This design was run with modified .lib files in place of the original ASAP7 PDK's. Gate delays, capacitances and power were changed (see the excerpt below), so these are not the results of the original ASAP7. The PDK's .lef, .gds and wire RC files are unchanged.

File: config.mk
export PLATFORM = asap7
export DESIGN_NAME = axi_llc_data_sram_resp
export DESIGN_NICKNAME = d
export VERILOG_FILES = /design/src/rtl/axi_llc_pkg.sv /design/src/rtl/axi_llc_data_scrubber.sv /design/src/rtl/axi_llc_data_sram_resp.sv
export SDC_FILE = /design/constraint.sdc
export NUM_CORES = 2
export LEC_CHECK = 0
export BUFFER_PORTS_ARGS = -buffer_cell BUFx2_ASAP7_75t_R
export CAP_MARGIN = 30
export CORE_UTILIZATION = 61
export CORNER = WC
export CTS_CLUSTER_SIZE = 28
export DETAILED_ROUTE_END_ITERATION = 6
export GPL_TIMING_DRIVEN = 0
export PLACE_DENSITY_LB_ADDON = 0.15
export RECOVER_POWER = 50
export SYNTH_ARGS = -nofsm -noshare
export SYNTH_HDL_FRONTEND = slang
export SYNTH_HIERARCHICAL = 1
export SYNTH_MINIMUM_KEEP_SIZE = 0
export SYNTH_SLANG_ARGS = --single-unit
export WC_NLDM_LIB_FILES = /design/modified/asap7sc7p5t_AO_RVT_SS_nldm_211120.lib /design/modified/asap7sc7p5t_INVBUF_RVT_SS_nldm_220122.lib /design/modified/asap7sc7p5t_OA_RVT_SS_nldm_211120.lib /design/modified/asap7sc7p5t_SIMPLE_RVT_SS_nldm_211120.lib /design/modified/asap7sc7p5t_SEQ_RVT_SS_nldm_220123.lib
File: constraint.sdc
# times in ps, capacitances in fF
create_clock -name clk_i -period 1230 [get_ports clk_i]
set_input_delay 246 -clock clk_i [delete_from_list [all_inputs] [get_ports clk_i]]
set_output_delay 246 -clock clk_i [all_outputs]
set_load 3 [all_outputs]
File: src/rtl/axi_llc_pkg.sv
// Shared LLC types and helpers for the data-way SRAM responder and its scrubber.
package axi_llc_pkg;

    typedef struct packed {
        int unsigned IndexLength;
        int unsigned BlockOffsetLength;
        int unsigned BlockSize;
        int unsigned DataEccGranularity;
    } llc_cfg_t;

    // Small default geometry: 16 words of 64 bits, 16-bit parity granules.
    localparam llc_cfg_t LlcDefaultCfg = '{
        IndexLength:        32'd3,
        BlockOffsetLength:  32'd1,
        BlockSize:          32'd64,
        DataEccGranularity: 32'd16
    };

    // Read latency of the data macro in cycles.
    localparam int unsigned DataMacroLatency = 1;

    // Widest granule the parity helper can fold.
    localparam int unsigned MaxGranW = 1024;

    typedef enum logic [0:0] {
        SCRUB_IDLE,
        SCRUB_SCAN
    } scrub_state_e;

    // Even parity over the low gran_w bits of a granule.
    function automatic logic granule_parity(input logic [MaxGranW-1:0] gran,
                                            input int unsigned gran_w);
        logic p;
        p = 1'b0;
        for (int unsigned i = 0; i < MaxGranW; i++) begin
            if (i < gran_w) p = p ^ gran[i];
        end
        return p;
    endfunction

endpackage

File: src/rtl/axi_llc_data_scrubber.sv
// Background scrub sequencer: walks every address once per trigger, using idle
// port cycles and stealing one grant after ScrubMaxWait starved cycles.
module axi_llc_data_scrubber
    import axi_llc_pkg::*;
#(
    parameter int unsigned AW           = 4,
    parameter int unsigned ScrubMaxWait = 16
) (
    input  logic          clk_i,
    input  logic          rst_ni,
    input  logic          trigger_i,
    input  logic          ram_req_i,
    output logic          gnt_o,
    output logic          scrub_rd_o,
    output logic [AW-1:0] scrub_addr_o,
    output logic          busy_o
);

    localparam int unsigned CntW = (ScrubMaxWait > 0) ? $clog2(ScrubMaxWait + 1) : 1;
    localparam logic [CntW-1:0] CntMax = CntW'(ScrubMaxWait);

    scrub_state_e  state_q, state_d;
    logic [AW-1:0] addr_q, addr_d;
    logic [CntW-1:0] cnt_q, cnt_d;
    logic          steal;

    // State, scan address and starvation counter registers.
    always_ff @(posedge clk_i) begin
        if (!rst_ni) begin
            state_q <= SCRUB_IDLE;
            addr_q  <= '0;
            cnt_q   <= '0;
        end else begin
            state_q <= state_d;
            addr_q  <= addr_d;
            cnt_q   <= cnt_d;
        end
    end

    // Next state, scrub read slot selection and grant stealing.
    always_comb begin
        state_d    = state_q;
        addr_d     = addr_q;
        cnt_d      = cnt_q;
        steal      = 1'b0;
        scrub_rd_o = 1'b0;
        case (state_q)
            SCRUB_IDLE: begin
                addr_d = '0;
                cnt_d  = '0;
                if (trigger_i) state_d = SCRUB_SCAN;
            end
            SCRUB_SCAN: begin
                // Steal depends only on registered state so the grant never
                // combinationally follows the request.
                steal      = (ScrubMaxWait != 0) && (cnt_q == CntMax);
                scrub_rd_o = !ram_req_i || steal;
                if (scrub_rd_o) begin
                    cnt_d  = '0;
                    addr_d = addr_q + 1'b1;
                    if (addr_q == '1) begin
                        state_d = SCRUB_IDLE;
                        addr_d  = '0;
                    end
                end else if (cnt_q != CntMax) begin
                    cnt_d = cnt_q + 1'b1;
                end
            end
            default: state_d = SCRUB_IDLE;
        endcase
    end

    assign gnt_o        = !steal;
    assign scrub_addr_o = addr_q;
    assign busy_o       = (state_q == SCRUB_SCAN);

endmodule

File: src/rtl/axi_llc_data_sram_resp.sv
// SRAM responder for one LLC data way: single-port storage with byte-enabled
// writes, per-granule even parity, parity error injection and a scrubber.
module axi_llc_data_sram_resp
    import axi_llc_pkg::*;
#(
    parameter llc_cfg_t    Cfg          = LlcDefaultCfg,
    parameter int unsigned SramBankNum  = (Cfg.DataEccGranularity == 0) ? 1 :
                                          Cfg.BlockSize / Cfg.DataEccGranularity,
    parameter int unsigned ScrubMaxWait = 16,
    localparam int unsigned AW          = Cfg.IndexLength + Cfg.BlockOffsetLength,
    localparam int unsigned DW          = Cfg.BlockSize
) (
    input  logic                   clk_i,
    input  logic                   rst_ni,
    input  logic                   ram_req_i,
    input  logic                   ram_we_i,
    input  logic [AW-1:0]          ram_addr_i,
    input  logic [DW-1:0]          ram_wdata_i,
    input  logic [DW/8-1:0]        ram_be_i,
    output logic                   ram_gnt_o,
    output logic [DW-1:0]          ram_data_o,
    output logic                   ram_data_multi_err_o,
    input  logic [SramBankNum-1:0] scrub_trigger_i,
    output logic                   scrub_busy_o,
    output logic [SramBankNum-1:0] scrub_uncorrectable_o,
    input  logic                   inj_valid_i,
    input  logic [AW-1:0]          inj_addr_i,
    input  logic [SramBankNum-1:0] inj_mask_i
);

    localparam int unsigned GW    = DW / SramBankNum;
    localparam int unsigned Depth = 2 ** AW;

    if (DataMacroLatency != 1) begin : gen_latency_check
        $error("axi_llc_data_sram_resp supports a data macro latency of 1 only");
    end
    if ((DW % SramBankNum) != 0 || (DW % 8) != 0) begin : gen_granule_check
        $error("block size must split evenly into bytes and parity granules");
    end

    function automatic logic [SramBankNum-1:0] word_parity(input logic [DW-1:0] w);
        logic [SramBankNum-1:0] p;
        p = '0;
        for (int g = 0; g < SramBankNum; g++) begin
            p[g] = granule_parity(MaxGranW'(w[g*GW +: GW]), GW);
        end
        return p;
    endfunction

    logic [DW-1:0]          mem_q [Depth];
    logic [SramBankNum-1:0] par_q [Depth];

    logic [DW-1:0]          bit_en, cur_word, merged;
    logic [SramBankNum-1:0] touched, wpar, inj_par_base;
    logic                   port_wr, port_rd;
    logic                   scrub_rd;
    logic [AW-1:0]          scrub_addr;

    logic [DW-1:0]          ram_data_p1;
    logic                   multi_err_p1;
    logic [SramBankNum-1:0] scrub_bad_p1;

    axi_llc_data_scrubber #(
        .AW           (AW),
        .ScrubMaxWait (ScrubMaxWait)
    ) i_scrubber (
        .clk_i        (clk_i),
        .rst_ni       (rst_ni),
        .trigger_i    (|scrub_trigger_i),
        .ram_req_i    (ram_req_i),
        .gnt_o        (ram_gnt_o),
        .scrub_rd_o   (scrub_rd),
        .scrub_addr_o (scrub_addr),
        .busy_o       (scrub_busy_o)
    );

    // Byte merge and parity of the touched granules for a port write, plus the
    // parity base that an injection in the same cycle flips.
    always_comb begin
        bit_en  = '0;
        touched = '0;
        for (int i = 0; i < DW; i++) bit_en[i] = ram_be_i[i/8];
        cur_word = mem_q[ram_addr_i];
        merged   = (ram_wdata_i & bit_en) | (cur_word & ~bit_en);
        for (int g = 0; g < SramBankNum; g++) touched[g] = |bit_en[g*GW +: GW];
        wpar     = (word_parity(merged) & touched) | (par_q[ram_addr_i] & ~touched);
        port_wr  = ram_req_i && ram_gnt_o && ram_we_i;
        port_rd  = ram_req_i && ram_gnt_o && !ram_we_i;
        inj_par_base = (port_wr && (ram_addr_i == inj_addr_i)) ? wpar : par_q[inj_addr_i];
    end

    // Storage update: port write first, injection flips parity on top of it.
    always_ff @(posedge clk_i) begin
        if (!rst_ni) begin
            for (int d = 0; d < Depth; d++) begin
                mem_q[d] <= '0;
                par_q[d] <= '0;
            end
        end else begin
            if (port_wr) begin
                mem_q[ram_addr_i] <= merged;
                par_q[ram_addr_i] <= wpar;
            end
            if (inj_valid_i) par_q[inj_addr_i] <= inj_par_base ^ inj_mask_i;
        end
    end

    // Stage p1: read data and parity check held until the next granted read;
    // scrubber mismatch pulses last exactly one cycle.
    always_ff @(posedge clk_i) begin
        if (!rst_ni) begin
            ram_data_p1  <= '0;
            multi_err_p1 <= 1'b0;
            scrub_bad_p1 <= '0;
        end else begin
            if (port_rd) begin
                ram_data_p1  <= mem_q[ram_addr_i];
                multi_err_p1 <= |(par_q[ram_addr_i] ^ word_parity(mem_q[ram_addr_i]));
            end
            scrub_bad_p1 <= scrub_rd ? (par_q[scrub_addr] ^ word_parity(mem_q[scrub_addr])) : '0;
        end
    end

    assign ram_data_o            = ram_data_p1;
    assign ram_data_multi_err_o  = multi_err_p1;
    assign scrub_uncorrectable_o = scrub_bad_p1;

endmodule

File: asap7_excerpts/config.mk
# Some lines of asap7/config.mk
# A value set with ?= is a default, which the design's own settings replace.
export DONT_USE_CELLS          = *x1p*_ASAP7* *xp*_ASAP7*
export DONT_USE_CELLS          += SDF* ICG*
export MIN_ROUTING_LAYER       ?= M2
export MIN_CLK_ROUTING_LAYER   ?= M4
export MAX_ROUTING_LAYER       ?= M7
File: asap7_excerpts/tech.lef
# Some lines of asap7/lef/asap7_tech_1x_201209.lef
LAYER M1
  TYPE ROUTING ;
  DIRECTION VERTICAL ;
  PITCH 0.036 ;
  WIDTH 0.018 ;
END M1
LAYER M2
  TYPE ROUTING ;
  DIRECTION HORIZONTAL ;
  WIDTH 0.018 ;
  PITCH 0.045 0.036 ;
END M2
LAYER M3
  TYPE ROUTING ;
  DIRECTION VERTICAL ;
  PITCH 0.036 ;
  WIDTH 0.018 ;
END M3
LAYER M4
  TYPE ROUTING ;
  DIRECTION HORIZONTAL ;
  PITCH 0.048 ;
  WIDTH 0.024 ;
END M4
LAYER M5
  TYPE ROUTING ;
  DIRECTION VERTICAL ;
  PITCH 0.048 ;
  WIDTH 0.024 ;
END M5
LAYER M6
  TYPE ROUTING ;
  DIRECTION HORIZONTAL ;
  PITCH 0.064 ;
  WIDTH 0.032 ;
END M6
LAYER M7
  TYPE ROUTING ;
  DIRECTION VERTICAL ;
  PITCH 0.064 ;
  WIDTH 0.032 ;
  TYPE ROUTING ;
  DIRECTION VERTICAL ;
END M7
# Some lines of asap7/lef/asap7sc7p5t_28_R_1x_220121a.lef
SITE asap7sc7p5t
  CLASS CORE ;
  SIZE 0.054 BY 0.270 ;
END asap7sc7p5t
File: asap7_excerpts/setRC.tcl
# Some lines of asap7/setRC.tcl
# Resistance in kohm and capacitance in fF, per um of wire. Final timing uses extracted values instead.
set_layer_rc -layer M2 -resistance 4.62311E-02 -capacitance 1.84542E-01
set_layer_rc -layer M3 -resistance 3.63251E-02 -capacitance 1.53955E-01
set_layer_rc -layer M4 -resistance 2.03083E-02 -capacitance 1.89434E-01
set_layer_rc -layer M5 -resistance 1.93005E-02 -capacitance 1.71593E-01
set_layer_rc -layer M6 -resistance 1.18619E-02 -capacitance 1.76146E-01
set_layer_rc -layer M7 -resistance 1.25311E-02 -capacitance 1.47030E-01
set_wire_rc -signal -resistance 3.23151E-02 -capacitance 1.73323E-01
set_wire_rc -clock -resistance 5.13971E-02 -capacitance 1.44549E-01
File: asap7_excerpts/modified/cells.lib
/* modified .lib: these are not the original PDK's values */
/* Excerpt of the modified library that the flow read. Cells: for some kinds of gate, the type with
   the most total area after synthesis. It also covers part of the worst setup path after synthesis.
   Delay tables are given for some arcs of that path, cut to the rows and columns near its slews and
   loads. Where several tables fit an arc's edges, the slowest sets its delay; tables that set no
   delay on this path are left out. The other tables are samples, cut to their first index points.
   Units and nominal conditions, the same in each file, are given once. Other cells, attributes and
   tables are omitted. */
/* /design/modified/asap7sc7p5t_AO_RVT_SS_nldm_211120.lib (modified) */
library (asap7sc7p5t_AO_RVT_SS_nldm_211120) {
  delay_model : table_lookup;
  capacitive_load_unit (1,ff);
  leakage_power_unit : "1pW";
  time_unit : "1ps";
  voltage_unit : "1V";
  input_threshold_pct_fall : 50;
  input_threshold_pct_rise : 50;
  nom_voltage : 0.63;
  output_threshold_pct_fall : 50;
  output_threshold_pct_rise : 50;
  slew_lower_threshold_pct_fall : 10;
  slew_lower_threshold_pct_rise : 10;
  slew_upper_threshold_pct_fall : 90;
  slew_upper_threshold_pct_rise : 90;
  lu_table_template (delay_template_7x7_x1) {
    variable_1 : input_net_transition;
    variable_2 : total_output_net_capacitance;
  }
  power_lut_template (power_template_7x7_x1) {
    variable_1 : input_transition_time;
    variable_2 : total_output_net_capacitance;
  }
  cell (AO21x1_ASAP7_75t_R) {
    area : 0.08748;
    leakage_power () {
      value : 2122.11;
    }
    pin (Y) {
      direction : output;
      function : "(A1 * A2) + (B)";
      timing () {
        related_pin : "A2";
        timing_sense : positive_unate;
        timing_type : combinational;
        cell_rise (delay_template_7x7_x1) {
          index_1 ("40, 80");
          index_2 ("0.72, 1.44");
          values ( \
            "38.9767, 44.8633", \
            "47.3925, 53.3905" \
          );
        }
      }
      internal_power () {
        related_pin : "B";
        when : "(!A1 * !A2)";
        rise_power (power_template_7x7_x1) {
          index_1 ("5, 10, 20");
          index_2 ("0.72, 1.44");
          values ( \
            "0.120548, 0.124503", \
            "0.117057, 0.121164", \
            "0.110636, 0.114271" \
          );
        }
      }
    }
    pin (A1) {
      direction : input;
      capacitance : 0.488781;
      rise_capacitance : 0.488781;
      fall_capacitance : 0.481707;
    }
    pin (A2) {
      direction : input;
      capacitance : 0.501839;
      rise_capacitance : 0.501613;
      fall_capacitance : 0.501839;
    }
    pin (B) {
      direction : input;
      capacitance : 0.502684;
      rise_capacitance : 0.499074;
      fall_capacitance : 0.502684;
    }
  }
}
/* /design/modified/asap7sc7p5t_INVBUF_RVT_SS_nldm_220122.lib (modified) */
library (asap7sc7p5t_INVBUF_RVT_SS_nldm_211120) {
  lu_table_template (delay_template_7x7_x1) {
    variable_1 : input_net_transition;
    variable_2 : total_output_net_capacitance;
  }
  cell (BUFx12f_ASAP7_75t_R) {
    area : 0.26244;
    pin (Y) {
      direction : output;
      function : "A";
      timing () {
        related_pin : "A";
        timing_sense : positive_unate;
        timing_type : combinational;
        cell_rise (delay_template_7x7_x1) {
          index_1 ("10, 20, 40");
          index_2 ("5.76, 11.52, 23.04");
          values ( \
            "22.1363, 25.9568, 32.6852", \
            "25.6646, 29.4604, 36.2118", \
            "31.9615, 35.7923, 42.5013" \
          );
        }
      }
    }
    pin (A) {
      direction : input;
      capacitance : 1.82766;
      rise_capacitance : 1.82766;
      fall_capacitance : 1.82685;
    }
  }
  cell (BUFx2_ASAP7_75t_R) {
    area : 0.0729;
    leakage_power () {
      value : 2960.86;
    }
    pin (Y) {
      direction : output;
      function : "A";
    }
    pin (A) {
      direction : input;
      capacitance : 0.42546;
      rise_capacitance : 0.42546;
      fall_capacitance : 0.425355;
    }
  }
  cell (INVx1_ASAP7_75t_R) {
    area : 0.04374;
    leakage_power () {
      value : 1074.88;
    }
    pin (Y) {
      direction : output;
      function : "!A";
      timing () {
        related_pin : "A";
        timing_sense : negative_unate;
        timing_type : combinational;
        cell_rise (delay_template_7x7_x1) {
          index_1 ("5, 10, 20");
          index_2 ("0.72, 1.44");
          values ( \
            "9.43923, 13.8921", \
            "11.1202, 15.6038", \
            "14.4495, 19.0274" \
          );
        }
      }
    }
    pin (A) {
      direction : input;
      capacitance : 0.590341;
      rise_capacitance : 0.590341;
      fall_capacitance : 0.589674;
    }
  }
}
/* /design/modified/asap7sc7p5t_OA_RVT_SS_nldm_211120.lib (modified) */
library (asap7sc7p5t_OA_RVT_SS_nldm_211120) {
  lu_table_template (delay_template_7x7_x1) {
    variable_1 : input_net_transition;
    variable_2 : total_output_net_capacitance;
  }
  power_lut_template (power_template_7x7_x1) {
    variable_1 : input_transition_time;
    variable_2 : total_output_net_capacitance;
  }
  cell (OA211x2_ASAP7_75t_R) {
    area : 0.11664;
    leakage_power () {
      value : 2110.04;
    }
    pin (Y) {
      direction : output;
      function : "(A1 * B * C) + (A2 * B * C)";
      internal_power () {
        related_pin : "C";
        when : "(!A1 * A2 * B)";
        rise_power (power_template_7x7_x1) {
          index_1 ("5, 10, 20");
          index_2 ("1.44, 2.88, 5.76");
          values ( \
            "0.210538, 0.216055, 0.2239", \
            "0.209548, 0.215081, 0.222999", \
            "0.207805, 0.213778, 0.221584" \
          );
        }
      }
    }
    pin (A1) {
      direction : input;
      capacitance : 0.447993;
      rise_capacitance : 0.445553;
      fall_capacitance : 0.447993;
    }
    pin (A2) {
      direction : input;
      capacitance : 0.476589;
      rise_capacitance : 0.476589;
      fall_capacitance : 0.476143;
    }
    pin (B) {
      direction : input;
      capacitance : 0.361293;
      rise_capacitance : 0.361293;
      fall_capacitance : 0.356336;
    }
    pin (C) {
      direction : input;
      capacitance : 0.371404;
      rise_capacitance : 0.371404;
      fall_capacitance : 0.364586;
    }
  }
  cell (OA21x2_ASAP7_75t_R) {
    area : 0.10206;
    pin (Y) {
      direction : output;
      function : "(A1 * B) + (A2 * B)";
      timing () {
        related_pin : "B";
        timing_sense : positive_unate;
        timing_type : combinational;
        when : "(A1 * !A2)";
        cell_rise (delay_template_7x7_x1) {
          index_1 ("10, 20");
          index_2 ("1.44, 2.88");
          values ( \
            "53.6861, 63.1697", \
            "57.7903, 67.2922" \
          );
        }
      }
    }
    pin (A1) {
      direction : input;
      capacitance : 0.507875;
      rise_capacitance : 0.503248;
      fall_capacitance : 0.507875;
    }
    pin (A2) {
      direction : input;
      capacitance : 0.537495;
      rise_capacitance : 0.537495;
      fall_capacitance : 0.536724;
    }
    pin (B) {
      direction : input;
      capacitance : 0.526292;
      rise_capacitance : 0.526292;
      fall_capacitance : 0.520292;
    }
  }
}
/* /design/modified/asap7sc7p5t_SIMPLE_RVT_SS_nldm_211120.lib (modified) */
library (asap7sc7p5t_SIMPLE_RVT_SS_nldm_211120) {
  lu_table_template (delay_template_7x7_x1) {
    variable_1 : input_net_transition;
    variable_2 : total_output_net_capacitance;
  }
  cell (AND3x1_ASAP7_75t_R) {
    area : 0.08748;
    leakage_power () {
      value : 1990.3;
    }
    pin (Y) {
      direction : output;
      function : "(A * B * C)";
    }
    pin (A) {
      direction : input;
      capacitance : 0.559641;
      rise_capacitance : 0.557987;
      fall_capacitance : 0.559641;
    }
    pin (B) {
      direction : input;
      capacitance : 0.521356;
      rise_capacitance : 0.521356;
      fall_capacitance : 0.512024;
    }
    pin (C) {
      direction : input;
      capacitance : 0.52055;
      rise_capacitance : 0.52055;
      fall_capacitance : 0.509415;
    }
  }
  cell (AND4x1_ASAP7_75t_R) {
    area : 0.10206;
    pin (Y) {
      direction : output;
      function : "(A * B * C * D)";
      timing () {
        related_pin : "A";
        timing_sense : positive_unate;
        timing_type : combinational;
        cell_fall (delay_template_7x7_x1) {
          index_1 ("20, 40");
          index_2 ("0.72, 1.44");
          values ( \
            "32.2209, 37.1813", \
            "39.7985, 44.8413" \
          );
        }
      }
    }
    pin (A) {
      direction : input;
      capacitance : 0.564122;
      rise_capacitance : 0.563451;
      fall_capacitance : 0.564122;
    }
    pin (B) {
      direction : input;
      capacitance : 0.52116;
      rise_capacitance : 0.52116;
      fall_capacitance : 0.512175;
    }
    pin (C) {
      direction : input;
      capacitance : 0.517455;
      rise_capacitance : 0.517455;
      fall_capacitance : 0.506907;
    }
    pin (D) {
      direction : input;
      capacitance : 0.537011;
      rise_capacitance : 0.537011;
      fall_capacitance : 0.525098;
    }
  }
  cell (NAND2x1_ASAP7_75t_R) {
    area : 0.08748;
    leakage_power () {
      value : 1438.06;
    }
    pin (Y) {
      direction : output;
      function : "(!A) + (!B)";
      timing () {
        related_pin : "B";
        timing_sense : negative_unate;
        timing_type : combinational;
        cell_fall (delay_template_7x7_x1) {
          index_1 ("10, 20, 40");
          index_2 ("0.72, 1.44");
          values ( \
            "16.3647, 21.291", \
            "20.888, 26.5014", \
            "26.962, 34.6704" \
          );
        }
      }
    }
    pin (A) {
      direction : input;
      capacitance : 0.887903;
      rise_capacitance : 0.887903;
      fall_capacitance : 0.856723;
    }
    pin (B) {
      direction : input;
      capacitance : 0.887466;
      rise_capacitance : 0.887378;
      fall_capacitance : 0.887466;
    }
  }
  cell (NOR2x1_ASAP7_75t_R) {
    area : 0.08748;
    leakage_power () {
      value : 1595.99;
    }
    pin (Y) {
      direction : output;
      function : "(!A * !B)";
      timing () {
        related_pin : "A";
        timing_sense : negative_unate;
        timing_type : combinational;
        cell_rise (delay_template_7x7_x1) {
          index_1 ("5, 10");
          index_2 ("0.72, 1.44, 2.88");
          values ( \
            "12.9686, 17.2932, 25.848", \
            "14.4864, 18.8431, 27.433" \
          );
        }
      }
    }
    pin (A) {
      direction : input;
      capacitance : 1.10944;
      rise_capacitance : 1.07745;
      fall_capacitance : 1.10944;
    }
    pin (B) {
      direction : input;
      capacitance : 1.12767;
      rise_capacitance : 1.12767;
      fall_capacitance : 1.12564;
    }
  }
  cell (OR3x1_ASAP7_75t_R) {
    area : 0.08748;
    leakage_power () {
      value : 1237.79;
    }
    pin (Y) {
      direction : output;
      function : "(A) + (B) + (C)";
      timing () {
        related_pin : "B";
        timing_sense : positive_unate;
        timing_type : combinational;
        cell_fall (delay_template_7x7_x1) {
          index_1 ("10, 20, 40, 80");
          index_2 ("0.72, 1.44, 2.88");
          values ( \
            "48.3045, 54.4255, 64.4416", \
            "50.6375, 56.7647, 66.7863", \
            "55.4687, 61.6121, 71.591", \
            "63.7923, 70.1825, 80.5187" \
          );
        }
      }
    }
    pin (A) {
      direction : input;
      capacitance : 0.560163;
      rise_capacitance : 0.560163;
      fall_capacitance : 0.559408;
    }
    pin (B) {
      direction : input;
      capacitance : 0.521121;
      rise_capacitance : 0.514395;
      fall_capacitance : 0.521121;
    }
    pin (C) {
      direction : input;
      capacitance : 0.521652;
      rise_capacitance : 0.51254;
      fall_capacitance : 0.521652;
    }
  }
  cell (XNOR2x2_ASAP7_75t_R) {
    area : 0.16038;
    leakage_power () {
      value : 4952.74;
    }
    pin (Y) {
      direction : output;
      function : "(A * B) + (!A * !B)";
    }
    pin (A) {
      direction : input;
      capacitance : 0.739797;
      rise_capacitance : 0.739129;
      fall_capacitance : 0.739797;
    }
    pin (B) {
      direction : input;
      capacitance : 0.704209;
      rise_capacitance : 0.704209;
      fall_capacitance : 0.634391;
    }
  }
  cell (XOR2x2_ASAP7_75t_R) {
    area : 0.16038;
    pin (Y) {
      direction : output;
      function : "(A * !B) + (!A * B)";
      timing () {
        related_pin : "B";
        timing_sense : negative_unate;
        timing_type : combinational;
        when : "A";
        cell_rise (delay_template_7x7_x1) {
          index_1 ("20, 40, 80");
          index_2 ("1.44, 2.88, 5.76");
          values ( \
            "48.4954, 53.9401, 63.3128", \
            "54.5393, 59.9689, 69.3573", \
            "63.5526, 68.9685, 78.3731" \
          );
        }
      }
    }
    pin (A) {
      direction : input;
      capacitance : 0.694749;
      rise_capacitance : 0.642476;
      fall_capacitance : 0.694749;
    }
    pin (B) {
      direction : input;
      capacitance : 0.738948;
      rise_capacitance : 0.738948;
      fall_capacitance : 0.732385;
    }
  }
}
/* /design/modified/asap7sc7p5t_SEQ_RVT_SS_nldm_220123.lib (modified) */
library (asap7sc7p5t_SEQ_RVT_SS_nldm_220123) {
  lu_table_template (delay_template_7x7) {
    variable_1 : input_net_transition;
    variable_2 : total_output_net_capacitance;
  }
  power_lut_template (passive_power_template_7x1) {
    variable_1 : input_transition_time;
  }
  cell (DFFHQNx1_ASAP7_75t_R) {
    area : 0.2916;
    leakage_power () {
      value : 3022.31;
    }
    pin (QN) {
      direction : output;
      function : "IQN";
      timing () {
        related_pin : "CLK";
        timing_sense : non_unate;
        timing_type : rising_edge;
        cell_rise (delay_template_7x7) {
          index_1 ("5, 10, 20");
          index_2 ("0.72, 1.44");
          values ( \
            "115.052, 127.813", \
            "118.07, 130.822", \
            "124.216, 136.96" \
          );
        }
      }
    }
    pin (CLK) {
      direction : input;
      capacitance : 0.393041;
      rise_capacitance : 0.392979;
      fall_capacitance : 0.393041;
      internal_power () {
        when : "(!D * !QN)";
        fall_power (passive_power_template_7x1) {
          index_1 ("5, 10");
          values ( \
            "0.613771, 0.610911" \
          );
        }
      }
    }
    pin (D) {
      direction : input;
      capacitance : 0.461759;
      rise_capacitance : 0.461759;
      fall_capacitance : 0.456418;
    }
    ff (IQN,IQNN) {
      clocked_on : "CLK";
      next_state : "!D";
    }
  }
}
Results with the modified .lib:
; The excerpt's cells in the synthesized netlist
[synth_cells_by_type]
columns = cell_type, count, area_um2
row1 = DFFHQNx1, 1167, 340.297
row2 = AO21x1, 1525, 133.407
row3 = OA211x2, 989, 115.357
row4 = AND3x1, 1160, 101.477
row5 = NAND2x1, 1085, 94.916
row6 = BUFx2, 922, 67.214
row7 = INVx1, 1194, 52.226
row8 = OA21x2, 273, 27.862
row9 = OR3x1, 309, 27.031
row10 = XNOR2x2, 137, 21.972
row11 = NOR2x1, 123, 10.760
row12 = XOR2x2, 45, 7.217
row13 = AND4x1, 35, 3.572
row14 = BUFx12f, 11, 2.887
row15 = types not in the excerpt (29), 531, 61.805
row16 = all cells, 9506, 1068.000

; Cell delays on the worst setup path before layout
; OpenSTA, ideal clock, no wires.
[synth_path_start]
path_kind = input to register
port_arrival_ps = 246.0
[synth_arcs]
columns = cell_type, pins, edges, input_transition_ps, fanout, output_load_fF, arc_delay_ps, out_arrival_ps
row1 = BUFx6f, A -> Y, rise -> rise, 0.0, 4, 3.91, 19.4, 265.4
row2 = BUFx12f, A -> Y, rise -> rise, 15.2, 10, 18.31, 31.7, 297.1
row3 = BUFx12f, A -> Y, rise -> rise, 28.6, 10, 8.65, 30.3, 327.4
row4 = BUFx4f, A -> Y, rise -> rise, 17.3, 10, 8.87, 37.0, 364.4
row5 = NAND2x1, B -> Y, rise -> fall, 36.1, 1, 0.36, 22.2, 386.6
row6 = OA211x2, C -> Y, fall -> fall, 27.8, 1, 0.52, 97.0, 483.6
row7 = OR3x1, B -> Y, fall -> fall, 32.5, 3, 2.00, 63.7, 547.3
row8 = AND4x1, A -> Y, fall -> fall, 35.0, 1, 0.54, 36.6, 583.9
row9 = OA21x2, A2 -> Y, fall -> fall, 14.5, 1, 0.52, 58.0, 641.9
row10 = OR3x1, B -> Y, fall -> fall, 22.0, 1, 0.73, 51.2, 693.1
row11 = XOR2x2, B -> Y, fall -> rise, 21.1, 1, 1.13, 47.7, 740.8
row12 = XNOR2x1, A -> Y, rise -> rise, 16.3, 1, 1.14, 29.8, 770.6
row13 = XNOR2x1, B -> Y, rise -> rise, 26.3, 3, 1.90, 34.8, 805.4
row14 = OA21x2, A1 -> Y, rise -> rise, 35.7, 7, 3.29, 78.0, 883.4
row15 = BUFx2, A -> Y, rise -> rise, 52.3, 10, 5.02, 50.8, 934.2
row16 = AO21x1, A2 -> Y, rise -> rise, 40.6, 1, 0.53, 37.5, 971.7
row17 = OA21x2, B -> Y, rise -> rise, 17.6, 1, 0.46, 50.4, 1022.1
[synth_path_end]
arrival_ps = 1022.1
required_ps = 1179.9
slack_ps = 157.8

Results with the modified .lib:
==> metrics.txt <==
status=complete, but fails checks; violated checks=negative setup slack; post-synthesis sequential area ratio=0.3186; DR WL M3=21560 um; WP data arrival=1405 ps; M2 Use GR=0.5734; area leader, netlist=DFFHQNx1; crit-path most repeated cell=BUFx2; critical path, cell by cell=INVx1 > BUFx2 > BUFx3 > BUFx2 > BUFx3 > BUFx2 > BUFx3 > BUFx2 > BUFx2 > AO21x1 > XOR2x2 > XNOR2x2 > XNOR2x2 > XNOR2x2 > AND3x1; Reg power frac=0.450; Synth top area share=0.3186; post-synthesis compound-gate area fraction=0.2860; max incr delay on CP=between 150 and 200 ps; synth unique cells=43; Die W=43.84 um; CTS tree=built; final hold slack=153.6 ps; grt total ovfl=0; DR pass1 iterations=7; # diodes=0; Sink Count=about 1.2k; Clock Root Buffer=BUFx8; post-synthesis cell area=~1100 um2; area of the die=between 1500 and 2000 um2; Hold Fails Final Rpt=0; Sw Share=0.2348; H-tree levels=3; M2 Wirelength=11940 um; number of global-route vias before repair=86.65k; I/O Pins=164; Least-Margin Pin Slew=260.7 ps; port bufs=between 150 and 200; total CTS buffers=76; routed via count=114.1k; FP Rows=154; Final nets=9841; Longest Clk Path Bufs=3; sw power=about 650 uW; XOR/XNOR share of the synthesized area=0.03012; Cell Int Power=2091 uW; Post-synth top cells=1525 x AO21x1, 1194 x INVx1, 1167 x DFFHQNx1; WL final=59730 um; final worst setup slack=-69.64 ps; Placer Congestion=0.8692; # setup viols final=89; adder and majority gate portion of the synthesized area=0; DRC violations left=0; Slew HR=0.1854; Max-Cap Viols=0; Hold Crit Endpoint=i_scrubber/scrub_addr_o[2]$_SDFFE_PN0P_; Post-Syn Nets=about 9.6k; reg-to-reg startpoint=i_scrubber/scrub_addr_o[2]$_SDFFE_PN0P_; Combinational Power Share=0.215; largest family of logic cells by synthesized area=compound AO/OA/AOI/OAI gates; share of layout cells above drive strength 1=0.3022; clk slew on worst S/H paths=19 ps; hold path start=i_scrubber/scrub_addr_o[2]$_SDFFE_PN0P_; critical setup path kind=reg2reg; core area=1738 um2; FMAX=0.7694 GHz; routed wl M4=approximately 15000 um; Setup Skew=16.59 ps; top post-synthesis cells by area=DFFHQNx1 32%, AO21x1 12%, OA211x2 11%; DR WL/cell=5.861 um; Ys Warns=33; GR Util M3=0.5650; FF+latch count, synth=1167; Tightest Hold Check Type=reg2reg; Clock Latency Late Sink=between 150 and 200 ps; cells on worst reg2reg path=15; r2r endpoint=scrub_uncorrectable_o[2]$_SDFF_PN0_; post-DP HPWL=41620 um; Post-Syn Area per Cell=between 0.1 and 0.15 um2; largest net degree at the start of global routing=23; Most Used Layer, Global Route=M2; RSZ-0062 raised after global routing=no; VDD IR max=2.340 mV; asr flop ratio synth=0; Initial Util=0.6145; period utilization=1.057; Cells on Worst Hold Path=1; Pins Over Slew Limit=0; Via density=about 11; gr usage total=0.3533; global-route wire length before repair=73770 um; Critical Path End Type=flip-flop; count leader, synth=AO21x1; Post-Synthesis Cells=9506; Post-DRT Antenna Nets=0; setup slack, reg-to-reg=-70 ps; critical path launch point type=flip-flop; minimum clock period=1300 ps; GRT M4 Usage=0.3189; Static Leak=approximately 19 uW; power per cell area=2454 nW/um2; ys flop type=DFFHQNx1; Starting DRT DRC Count=slightly below 5k; CP Data Required Time=1335 ps; Critical Path Slowest Stage Cell=DFFHQNx1; clock group share of total power=0.335; chip height=43.84 um; simple-gate share of the synthesized area=0.2419; setup TNS=-2241 ps; Layout area overhead=5.205%; largest fanout on the critical path=10
cell type report:
| cell class | count | area (um2) |
|---|---|---|
| Fill cell | 9844 | 614.3 |
| Multi-Input combinational cell | 6133 | 596.0 |
| Sequential cell | 1167 | 340.3 |
| Buffer | 1009 | 79.87 |
| Inverter | 1195 | 52.33 |
| Clock buffer | 108 | 29.35 |
| Timing Repair Buffer | 166 | 12.36 |
| Tap cell | 386 | 11.26 |
| Clock inverter | 27 | 2.129 |
metal layers:
layer | up-vias | share of wire
M6 | 172 | 0.035
M2 | 54610 | 0.20
M4 | 6484 | 0.24
M3 | 18370 | 0.36
M7 | - | 0.0072
M1 | 32790 | -
M5 | 1650 | 0.15
what timing repair did:
item | CTS | global route
setup endpoints to repair | 45 | 46
pin swaps | 2 | 6
hold buffers | 0 | 0
gates resized for setup | 23 | 23
setup buffers | 2 | 5
per-stage QoR:
stage / cell area [um2] / cells / utilization / total power [uW] / setup slack [ps]
after floorplan: 1068 / 9506 / - / 1676 / 157.8
after detailed placement: 1091 / 10050 / 0.6278 / 1829 / -241.9
after CTS: 1123 / 10190 / 0.6461 / 2693 / 2.481
final: 1124 / 10190 / 0.6465 / 2758 / -69.64
after global placement: 1091 / 10050 / 0.6275 / 1826 / -296.5
after global routing: 1124 / 10190 / 0.6465 / 2742 / 0.05673
power by group through the flow:
stage | registers (uW) | logic, uW | clock network, uW
floorplan | 1280 | 397 | 0
CTS | 1240 | 554 | 895
global route | 1240 | 577 | 923
finish | 1240 | 592 | 924
detailed placement | 1280 | 548 | 0
global placement | 1280 | 546 | 0
sequential cells by signal, summed over array words and instances (netlist names):
signal                   flops
ram_data_multi_err_o         1
i_scrubber/busy_o            1
par_q                       64
mem_q                     1024
i_scrubber/cnt_q             5
i_scrubber/scrub_addr_o      4
scrub_uncorrectable_o        4
ram_data_o                  64
how the worst max path moves through the flow:
stage / to / from / slack, ps
after global routing: scrub_uncorrectable_o[2]$_SDFF_PN0_ / i_scrubber/scrub_addr_o[2]$_SDFFE_PN0P_ / 0.06
final: scrub_uncorrectable_o[2]$_SDFF_PN0_ / i_scrubber/scrub_addr_o[2]$_SDFFE_PN0P_ / -70
after floorplan: par_q[0][0]$_DFFE_PP_ / ram_addr_i[1] / 158
after global placement: par_q[10][2]$_DFFE_PP_ / ram_addr_i[3] / -296
after CTS: par_q[13][3]$_DFFE_PP_ / ram_addr_i[0] / 2
after detailed placement: par_q[9][2]$_DFFE_PP_ / ram_addr_i[3] / -242
cell families (layout without fill, tap and decap cells):
logic type,count (synthesis),after routing
xor+xnor,199,199
simple gates,2936,2936
compound gates,2998,2998
buf+inv,2206,2505
flops,1167,1167
layout by cell type, fill, tap and decap left out, types with 8 or more instances in the layout:
master,n
NAND2x1,1085
BUFx2,1044
DFFHQNx1,1167
INVx3,8
XOR2x2,45
BUFx8,9
OA211x2,989
AND3x1,1160
AOI21x1,13
INVx1,1194
BUFx6f,36
AO221x1,39
XNOR2x2,138
AO21x1,1525
BUFx3,75
BUFx4f,29
OR2x2,45
OA22x2,22
INVx2,13
AND2x2,120
BUFx12f,11
AOI211x1,12
AO32x1,77
XNOR2x1,16
OR3x1,309
BUFx16f,72
AOI22x1,20
OA21x2,273
AND4x1,35
NOR2x1,122
OR4x1,45
AO22x1,8
critical path, delay by kind of cell, from the launching register on:
| family | cells | cell delay (ps) |
|---|---|---|
| flip-flops | 1 | 171 |
| AND/OR/NAND/NOR | 1 | 63 |
| AO/OA/AOI/OAI | 1 | 72 |
| XOR/XNOR | 4 | 181 |
| buffers and inverters | 9 | 727 |
Note: power is estimated with default switching activity, not from simulation.
